===== src/rtl/alu_pkg.sv =====
// Shared opcode encodings and default widths for the alu datapath.
package alu_pkg;

  localparam int N_BITS_DATA_DEF = 8;
  localparam int N_BITS_OP_DEF   = 6;

  // MIPS R-type function codes
  localparam logic [5:0] ADD = 6'b100000;
  localparam logic [5:0] SUB = 6'b100010;
  localparam logic [5:0] AND = 6'b100100;
  localparam logic [5:0] OR  = 6'b100101;
  localparam logic [5:0] XOR = 6'b100110;
  localparam logic [5:0] NOR = 6'b100111;
  localparam logic [5:0] SRA = 6'b000011;
  localparam logic [5:0] SRL = 6'b000010;

endpackage


===== src/rtl/alu_core.sv =====
// Purely combinational ALU result, carry/borrow and signed-overflow logic.
module alu_core
  import alu_pkg::*;
#(
  parameter int N_BITS_DATA = N_BITS_DATA_DEF,
  parameter int N_BITS_OP   = N_BITS_OP_DEF
) (
  input  logic [N_BITS_DATA-1:0] dato_a,
  input  logic [N_BITS_DATA-1:0] dato_b,
  input  logic [N_BITS_OP-1:0]   operacion,
  output logic [N_BITS_DATA-1:0] resultado,
  output logic                   carry,
  output logic                   overflow,
  output logic                   valid_op
);

  localparam int MSB = N_BITS_DATA - 1;

  logic [N_BITS_DATA:0] sum;
  logic [N_BITS_DATA:0] diff;

  // One extra bit: sum[N] is the carry-out, diff[N] is set exactly when a < b unsigned.
  assign sum  = {1'b0, dato_a} + {1'b0, dato_b};
  assign diff = {1'b0, dato_a} - {1'b0, dato_b};

  always_comb begin
    resultado = '0;
    carry     = 1'b0;
    overflow  = 1'b0;
    valid_op  = 1'b1;
    case (operacion)
      ADD: begin
        resultado = sum[MSB:0];
        carry     = sum[N_BITS_DATA];
        overflow  = (dato_a[MSB] == dato_b[MSB]) && (sum[MSB] != dato_a[MSB]);
      end
      SUB: begin
        resultado = diff[MSB:0];
        carry     = diff[N_BITS_DATA];
        overflow  = (dato_a[MSB] != dato_b[MSB]) && (diff[MSB] != dato_a[MSB]);
      end
      AND: resultado = dato_a & dato_b;
      OR:  resultado = dato_a | dato_b;
      XOR: resultado = dato_a ^ dato_b;
      NOR: resultado = ~(dato_a | dato_b);
      // Shifts by >= width saturate naturally: >>> fills with the sign, >> with zeros.
      SRA: resultado = $unsigned($signed(dato_a) >>> dato_b);
      SRL: resultado = dato_a >> dato_b;
      default: valid_op = 1'b0;
    endcase
  end

endmodule


===== src/rtl/alu.sv =====
// ALU top: combinational result path plus registered condition flags with async reset.
module alu
  import alu_pkg::*;
#(
  parameter int N_BITS_DATA = N_BITS_DATA_DEF,
  parameter int N_BITS_OP   = N_BITS_OP_DEF
) (
  input  logic                   i_clk,
  input  logic                   i_rst_n,
  input  logic [N_BITS_DATA-1:0] i_dato_A,
  input  logic [N_BITS_DATA-1:0] i_dato_B,
  input  logic [N_BITS_OP-1:0]   i_operacion,
  output logic [N_BITS_DATA-1:0] o_resultado,
  output logic                   o_zero,
  output logic                   o_negative,
  output logic                   o_carry,
  output logic                   o_overflow,
  output logic                   o_invalid
);

  logic core_carry;
  logic core_overflow;
  logic core_valid;

  alu_core #(
    .N_BITS_DATA(N_BITS_DATA),
    .N_BITS_OP  (N_BITS_OP)
  ) u_core (
    .dato_a   (i_dato_A),
    .dato_b   (i_dato_B),
    .operacion(i_operacion),
    .resultado(o_resultado),
    .carry    (core_carry),
    .overflow (core_overflow),
    .valid_op (core_valid)
  );

  // Result never passes through reset; only the status flags are cleared.
  always_ff @(posedge i_clk or negedge i_rst_n) begin
    if (!i_rst_n) begin
      o_zero     <= 1'b0;
      o_negative <= 1'b0;
      o_carry    <= 1'b0;
      o_overflow <= 1'b0;
      o_invalid  <= 1'b0;
    end else begin
      o_zero     <= (o_resultado == '0);
      o_negative <= o_resultado[N_BITS_DATA-1];
      o_carry    <= core_carry;
      o_overflow <= core_overflow;
      o_invalid  <= !core_valid;
    end
  end

endmodule


===== config.mk =====
export PLATFORM = asap7
export DESIGN_NAME = alu
export DESIGN_NICKNAME = d
export VERILOG_FILES = /design/src/rtl/alu_pkg.sv /design/src/rtl/alu_core.sv /design/src/rtl/alu.sv
export SDC_FILE = /design/constraint.sdc
export NUM_CORES = 1
export LEC_CHECK = 0
export CORE_UTILIZATION = 55
export CORNER = BC
export CTS_CLUSTER_DIAMETER = 30
export DETAILED_ROUTE_END_ITERATION = 8
export DONT_BUFFER_PORTS = 1
export PLACE_DENSITY_LB_ADDON = 0.3
export SLEW_MARGIN = 20
export SYNTH_ARGS = -nofsm -noshare
export SYNTH_HDL_FRONTEND = slang
export SYNTH_SLANG_ARGS = --single-unit

===== constraint.sdc =====
# times in ps, capacitances in fF
create_clock -name i_clk -period 280 [get_ports i_clk]
set_clock_uncertainty 15 [all_clocks]
set_input_delay 28 -clock i_clk [delete_from_list [all_inputs] [get_ports i_clk]]
set_output_delay 28 -clock i_clk [all_outputs]
set_load 0.5 [all_outputs]

==> impl_metrics.env, run 1 <==
export IMPL_syn_area_um2=31.4
export IMPL_ctsLongestPathBuffers=2
export IMPL_initial_core_util_pct=57.4
export IMPL_synth_commonest_cells="INVx1, NAND2x1, AO21x1"
export IMPL_grt_pass1_vias=2584
export IMPL_ys_seq_elements=5
export IMPL_cts_htree_levels=1
export IMPL_tightest_slew_ps=79.9
export IMPL_start_kind="primary input"
export IMPL_via_per_inst=8.35
export IMPL_rsz0062_at_grt="no"
export IMPL_finalSetupViolCount=0
export IMPL_die_area_um2=91.4
export IMPL_dr_wl_m4_um=107
export IMPL_cts_hold_buf=6
export IMPL_grtUsageTotal_pct=10.7
export IMPL_cp_end_kind="primary output"
export IMPL_synth_cell_types=42
export IMPL_fillers=343
export IMPL_wl_um=787
export IMPL_required_ps=237
export IMPL_maxSlewHeadroom_pct=75.0
export IMPL_synth_most_common_cell="INVx1"
export IMPL_fin_crit_sh_pct=90.2
export IMPL_io_pins=37
export IMPL_whs_ps=3.73
export IMPL_port_buffers=0
export IMPL_drt_drc_violations_left=0
export IMPL_yosysSeqAreaShare_pct=6.03
export IMPL_grt_overflow=0
export IMPL_fin_tns_setup_ps=0
export IMPL_syn_area_per_cell_um2=0.103
export IMPL_hp_class="primary input to asynchronous set/reset pin"
export IMPL_ys_warn_count=1
export IMPL_powerDensity_mw_per_mm2=4980
export IMPL_hold_viol=0
export IMPL_synthCells=304
export IMPL_ant_nets=0
export IMPL_cts_setup_buffers=0
export IMPL_dr_pass1_iters=4
export IMPL_drive_gt1_share_pct=34.1
export IMPL_yosysTopAreaCell="NAND2x1"
export IMPL_numCtsBuffers=3
export IMPL_grt_pass1_wl_um=1240
export IMPL_final_nets=323
export IMPL_wl_per_cell_um=2.25
export IMPL_area_growth_pct=1.95
export IMPL_num_vias=2921
export IMPL_maxCapViolations=0
export IMPL_cp_max_fo=12
export IMPL_dp_hpwl_um=602
export IMPL_p_leak_uw=0.0205
export IMPL_synthTopCellsByArea="NAND2x1, DFFASRHQNx1, OA211x2, AO21x1, OA21x2"
export IMPL_yosysTopAreaCellShare_pct=6.12
export IMPL_path_class="primary input to primary output"
export IMPL_dieHeight_um=9.56
export IMPL_arrival_ps=210
export IMPL_post_route_min_period_ps=253
export IMPL_clk_pin_slew_worst_paths_ps=9
export IMPL_clock_sinks=5
export IMPL_post_cts_resized=0
export IMPL_status="completed"
export IMPL_clockRootBuffer="BUFx2"
export IMPL_core_area_um2=54.7
export IMPL_max_freq_mhz=3960
export IMPL_m3_length_um=399
export IMPL_tritoncts="done"
export IMPL_die_x_um=9.56
export IMPL_grt_max_degree=24
export IMPL_dr_first_iter_drc_count=75
export IMPL_fp_row_count=27
export IMPL_synth_main_ff_cell="DFFASRHQNx1"
export IMPL_vdd_drop_max_v=0.000766
export IMPL_gp_congestion=0.519
export IMPL_async_flop_share_pct=100
export IMPL_slew_viol_final=0
export IMPL_wl_m2_um=258
export IMPL_antenna_cells=0
-- layer usage --
layer / global-route usage (%) / vias up / part of all wire, %
M7: 0 / - / 0
M6: 0 / 0 / 0
M5: 2.30 / 0 / 2.8
M4: 2.34 / 31 / 14
M3: 23.4 / 245 / 51
M2: 23.3 / 1568 / 33
M1: - / 1077 / -
-- layout by cell type, fill, tap and decap left out, drive strengths merged --
master	Yosys	routed
OA33	1	1
OA221	1	1
OR5	1	1
AND4	11	11
NOR3	1	1
NAND2	22	22
XNOR2	5	5
AO31	1	1
OAI22	1	1
AO32	3	3
AO22	3	3
AOI22	2	2
OR2	8	8
AOI21	4	4
AOI221	2	2
MAJ	13	13
AO21	21	21
AND5	3	3
OA22	2	2
TIEHI	1	5
OA211	16	16
AOI211	7	7
DFFASRHQN	5	5
OA31	1	1
BUF	24	12
INV	44	44
NOR2	11	11
FA	2	2
AND2	15	15
AND3	10	10
OA222	1	1
XOR2	4	4
OAI21	5	5
OR4	11	11
AO221	8	8
OA21	18	18
OR3	16	16
-- final cells by class --
| class | instances | area, µm² | share of cell area [%] |
|---|---|---|---|
| timing repair buffer | 8 | 0.612 | 1.91 |
| sequential | 5 | 1.90 | 5.91 |
| tie | 5 | 0.219 | 0.682 |
| clock buffer | 4 | 0.292 | 0.910 |
| tap | 54 | 1.57 | 4.91 |
| inverter | 44 | 1.98 | 6.19 |
| multi-input combinational | 230 | 25.5 | 79.5 |
-- metrics by stage --
stage	cells	utilization (%)	total power [µW]	instance area, µm²	worst slack, ps
6_report	350	58.6	160	32.0	27.5
5_1_grt	350	58.6	165	32.0	23.1
4_1_cts	350	58.6	160	32.0	32.4
3_5_place_dp	340	57.2	127	31.3	25.9
3_3_place_gp	340	57.2	127	31.3	28.0
2_1_floorplan	308	-	141	31.6	3.53
-- report_power, final --
part	internal [µW]	switching, µW
clock	18.7	11.2
combinational	56.5	51.2
sequential	21.6	0.544
-- state kept, by name, indices dropped and copies added, names as in the netlist --
register	count
o_negative	1
o_invalid	1
o_overflow	1
o_zero	1
o_carry	1
-- worst max-delay path, stage by stage --
cell and delay [ps]:
INVx1 9, AND4x1 54, INVx1 22, OA33x2 29
OA211x2 26, OA211x2 30, INVx1 7
-- cells by family (layout without fill, tap and decap cells) --
group,Yosys count,count (layout),synth area share (%)
adder cells (fa/ha/maj),15,15,6.73
flip-flops,5,5,6.03
XOR/XNOR,9,9,4.59
AND/OR/NAND/NOR,109,109,32.0
other,1,5,0.139
buffers and inverters,68,56,12.8
AO/OA/AOI/OAI,97,97,37.8
-- worst max path at each step --
stage                        start              to  slack (ps)  depth (start not counted)
floorplan              i_dato_B[0]          o_zero           4                         12
global placement       i_dato_A[0]          o_zero          28                         11
detailed placement     i_dato_A[0]          o_zero          26                         11
CTS                    i_dato_A[0]  o_resultado[6]          32                         11
global route           i_dato_A[0]  o_resultado[6]          23                         11
finish              i_operacion[4]  o_resultado[2]          27                          7
(Power assumes the default switching activity.)
==> run 2: changes to the inputs <==
--- a/config.mk
+++ b/config.mk
@@ -5,6 +5,7 @@
 export SDC_FILE = /design/constraint.sdc
 export NUM_CORES = 1
 export LEC_CHECK = 0
+export CORE_ASPECT_RATIO = 0.6
 export CORE_UTILIZATION = 55
 export CORNER = BC
 export CTS_CLUSTER_DIAMETER = 30
==> impl_metrics.env, run 2 (same netlist as run 1, synthesis figures left out) <==
export IMPL_ant_nets=0
export IMPL_post_route_util_pct=57.4
export IMPL_cp_depth=8
export IMPL_fin_tns_setup_ps=0
export IMPL_clock_sinks=5
export IMPL_die_area_um2=92.4
export IMPL_clockRootBuffer="BUFx2"
export IMPL_gp_congestion=0.640
export IMPL_antenna_cells=0
export IMPL_critPathLaunch="i_dato_B[7]"
export IMPL_io_pins=37
export IMPL_dieHeight_um=7.86
export IMPL_port_buffers=0
export IMPL_max_freq_mhz=3960
export IMPL_worst_path_buf_inv=1
export IMPL_num_vias=2962
export IMPL_p_leak_uw=0.0203
export IMPL_core_area_um2=55.1
export IMPL_post_cts_resized=0
export IMPL_layout_cells_most_common="INVx1"
export IMPL_grt_overflow=0
export IMPL_initial_core_util_pct=57.0
export IMPL_wl_m2_um=295
export IMPL_dp_hpwl_um=654
export IMPL_tritoncts="done"
export IMPL_whs_ps=4.06
export IMPL_clk_pin_slew_worst_paths_ps=9
export IMPL_fin_cells=337
export IMPL_area_growth_pct=0.558
export IMPL_mostFrequentLayoutCells="INVx1, NAND2x1, AO21x1"
export IMPL_path_class="primary input to primary output"
export IMPL_critPathSlowestCell="OR4x1"
export IMPL_fillers=321
export IMPL_slew_viol_final=0
export IMPL_wl_per_cell_um=2.47
export IMPL_fp_row_count=21
export IMPL_required_ps=237
export IMPL_hold_viol=0
export IMPL_finalSetupViolCount=0
export IMPL_crit_end="o_resultado[5]"
export IMPL_grt_pass1_wl_um=1280
export IMPL_cp_max_fo=12
export IMPL_drive_gt1_share_pct=33.9
export IMPL_dp_cells=327
export IMPL_drt_drc_violations_left=0
export IMPL_wl_um=832
export IMPL_arrival_ps=210
export IMPL_crit_family="compound AO/OA/AOI/OAI gates"
export IMPL_dr_wl_m4_um=195
export IMPL_post_route_min_period_ps=253
export IMPL_via_per_inst=8.79
export IMPL_numCtsBuffers=3
export IMPL_cp_cell_sequence="OR4x1 > OA21x2 > AO21x1 > OR2x2 > AO21x1 > OA211x2 > OA21x2 > INVx1"
export IMPL_status="completed"
export IMPL_dr_first_iter_drc_count=100
export IMPL_die_x_um=11.8
export IMPL_cts_htree_levels=1
export IMPL_dr_pass1_iters=3
export IMPL_start_kind="primary input"
export IMPL_rsz0062_at_grt="no"
export IMPL_grtUsageTotal_pct=10.9
export IMPL_grt_max_degree=24
export IMPL_final_nets=322
export IMPL_cp_end_kind="primary output"
export IMPL_hp_class="primary input to flop"
export IMPL_powerDensity_mw_per_mm2=5080
export IMPL_vdd_drop_max_v=0.00251
export IMPL_maxSlewHeadroom_pct=76.4
export IMPL_ctsLongestPathBuffers=2
export IMPL_m3_length_um=307
export IMPL_grt_pass1_vias=2411
export IMPL_crit_path_max_incr_delay_ps=54
export IMPL_maxCapViolations=0
export IMPL_fin_crit_sh_pct=90.3
export IMPL_tightest_slew_ps=75.5
==> run 2: cell count changes in the layout (fill, tap and decap cells not counted) <==
| cell | change |
|---|---|
| BUFx3 | -1 |
==> run 2: worst min-delay path by stage <==
stage	start	endpoint	slack (ps)	cells after the start
global placement	i_rst_n	o_invalid	-4	0
global route	i_dato_B[7]	o_overflow	3	2
finish	i_dato_B[7]	o_overflow	4	2
CTS	i_dato_B[7]	o_overflow	3	2
detailed placement	i_rst_n	o_invalid	-4	0
floorplan	i_rst_n	o_carry	-4	0
==> run 2: layout make-up <==
type	instances	area, µm²	area share, %
clock buffer	4	0.292	0.923
inverter	44	1.98	6.27
multi-input combinational	230	25.5	80.6
sequential	5	1.90	6.00
tap	42	1.22	3.87
tie	5	0.219	0.692
timing repair buffer	7	0.525	1.66
==> run 2: metal layers <==
| metal | part of all wire [%] | vias to the layer above | GRT usage (%) |
|---|---|---|---|
| M7 | 0 | - | 0 |
| M6 | 0.84 | 0 | 0 |
| M5 | 3.0 | 4 | 1.29 |
| M4 | 23 | 31 | 6.26 |
| M3 | 37 | 360 | 17.0 |
| M2 | 35 | 1492 | 29.0 |
| M1 | - | 1075 | - |
==> run 2: where the power goes <==
part / switching, µW / internal (µW) / total [µW]
Combinational: 52.1 / 56.3 / 108
Sequential: 0.619 / 21.6 / 22.2
Clock: 11.3 / 18.7 / 30.0
==> run 2: stage by stage <==
step	worst slack [ps]	area (µm²)	total power, µW
2_1_floorplan	3.53	31.6	141
3_3_place_gp	28.1	30.9	127
3_5_place_dp	26.3	30.9	127
4_1_cts	29.7	31.6	160
5_1_grt	24.3	31.6	166
6_report	27.3	31.6	161
==> run 2: what timing repair did <==
item	4_1_cts	5_1_grt
endpoints found under the hold margin	7	0
hold buffers	6	0
setup buffers	0	0
==> run 3: changes to the inputs <==
--- a/config.mk
+++ b/config.mk
@@ -11,7 +11,9 @@
 export CTS_CLUSTER_DIAMETER = 30
 export DETAILED_ROUTE_END_ITERATION = 8
 export DONT_BUFFER_PORTS = 1
+export MAX_ROUTING_LAYER = M5
 export PLACE_DENSITY_LB_ADDON = 0.3
+export RECOVER_POWER = 50
 export SLEW_MARGIN = 20
 export SYNTH_ARGS = -nofsm -noshare
 export SYNTH_HDL_FRONTEND = slang
==> constraint.sdc (replaced) <==
# times in ps, capacitances in fF
create_clock -name i_clk -period 330 [get_ports i_clk]
set_clock_uncertainty 15 [all_clocks]
set_input_delay 33 -clock i_clk [delete_from_list [all_inputs] [get_ports i_clk]]
set_output_delay 33 -clock i_clk [all_outputs]
set_load 0.5 [all_outputs]
==> impl_metrics.env, run 3 (same netlist as run 1, synthesis figures left out) <==
export IMPL_grtUsagem2_pct=29.1
export IMPL_numCtsBuffers=3
export IMPL_dr_first_iter_drc_count=73
export IMPL_hold_viol=0
export IMPL_finalSetupViolCount=0
export IMPL_cp_cell_sequence="INVx1 > AND2x2 > FAx1 > INVx1 > MAJx2 > AOI21x1 > MAJx2 > AO21x1 > OR3x1 > AND4x1 > INVx1"
export IMPL_cpMostUsedCell="INVx1"
export IMPL_fin_cells=333
export IMPL_gr_max_usage_layer="M2"
export IMPL_clockRootBuffer="BUFx2"
export IMPL_rsz0062_at_grt="no"
export IMPL_crit_family="simple AND/OR/NAND/NOR gates"
export IMPL_grtUsagem3_pct=18.3
export IMPL_wl_um=859
export IMPL_post_route_util_pct=56.8
export IMPL_ant_nets=0
export IMPL_core_area_um2=55.1
export IMPL_start_kind="primary input"
export IMPL_status="completed"
export IMPL_fin_tns_setup_ps=0
export IMPL_gp_congestion=0.745
export IMPL_initial_core_util_pct=57.0
export IMPL_multi_input_area_um2=25.5
export IMPL_cts_htree_levels=1
export IMPL_cp_max_fo=6
export IMPL_max_freq_mhz=3800
export IMPL_layout_cells_most_common="INVx1"
export IMPL_num_vias=2970
export IMPL_dieHeight_um=7.86
export IMPL_dp_cells=326
export IMPL_wl_per_cell_um=2.58
export IMPL_antenna_cells=0
export IMPL_mostFrequentLayoutCells="INVx1, NAND2x1, AO21x1"
export IMPL_drt_drc_violations_left=0
export IMPL_worst_path_buf_inv=3
export IMPL_grt_pass1_vias=2483
export IMPL_maxSlewHeadroom_pct=75.8
export IMPL_cp_end_kind="primary output"
export IMPL_drive_gt1_share_pct=33.0
export IMPL_hp_class="primary input to flop"
export IMPL_final_nets=318
export IMPL_grt_max_degree=24
export IMPL_clk_pin_slew_worst_paths_ps=9
export IMPL_m4_usage_pct=6.30
export IMPL_p_leak_uw=0.0201
export IMPL_dp_hpwl_um=655
export IMPL_die_area_um2=92.4
export IMPL_tightest_slew_ps=77.5
export IMPL_die_x_um=11.8
export IMPL_area_growth_pct=-0.416
export IMPL_dr_pass1_iters=4
export IMPL_vdd_drop_max_v=0.00190
export IMPL_tritoncts="done"
export IMPL_fin_crit_sh_pct=79.8
export IMPL_arrival_ps=215
export IMPL_crit_path_max_incr_delay_ps=25
export IMPL_grt_pass1_wl_um=1300
export IMPL_required_ps=282
export IMPL_post_cts_resized=0
export IMPL_critPathSlowestCell="AND4x1"
export IMPL_fillers=313
export IMPL_cts_hold_buf=3
export IMPL_clock_sinks=5
export IMPL_ctsLongestPathBuffers=2
export IMPL_fp_row_count=21
export IMPL_grt_overflow=0
export IMPL_powerDensity_mw_per_mm2=4380
export IMPL_port_buffers=0
export IMPL_io_pins=37
export IMPL_regArea_um2=1.90
export IMPL_via_per_inst=8.92
export IMPL_grtUsageTotal_pct=14.7
export IMPL_maxCapViolations=0
export IMPL_cts_setup_buffers=0
export IMPL_post_route_min_period_ps=263
export IMPL_power_uw=137
export IMPL_slew_viol_final=0
export IMPL_path_class="primary input to primary output"
[run 3: cell types whose count changed in the layout (fill, tap and decap cells not counted), sizes merged]
| cell | delta |
|---|---|
| BUF | -4 |
[run 3: final timing paths]
path | depth (start not counted) | slack [ps] | start | endpoint
max | 11 | 67 | i_dato_A[0] | o_resultado[6]
min | 2 | 0.3 | i_dato_B[7] | o_overflow
max in group asynchronous | 3 | 280 | i_rst_n | o_carry
min in group asynchronous | 3 | 8 | i_rst_n | o_negative
[run 3: final cells by class]
type	instances	share of cell area [%]
multi-input combinational	230	81.4
inverter	44	6.33
sequential	5	6.05
tap	42	3.91
clock buffer	4	0.932
timing repair buffer	3	0.699
tie	5	0.699
[run 3: report_power, final]
group,internal [µW],switching [µW]
clock network,15.9,10.5
logic,47.1,44.6
registers,18.3,0.597
[run 3: layer usage]
metal	wire (µm)	vias to the layer above	share of wire, %
M1	-	1067	-
M2	303	1527	35
M3	338	341	39
M4	185	35	22
M5	31	0	3.6
M6	0	0	0
M7	0	-	0
[run 3: metrics by stage]
step                instance area, µm²  hold WS (ps)  worst slack, ps
floorplan                         31.6          1.10             48.5
global placement                  30.8          1.18             68.7
detailed placement                30.8          1.19             67.2
CTS                               31.3         0.350             69.3
global route                      31.3         0.170             62.9
finish                            31.3         0.347             66.8
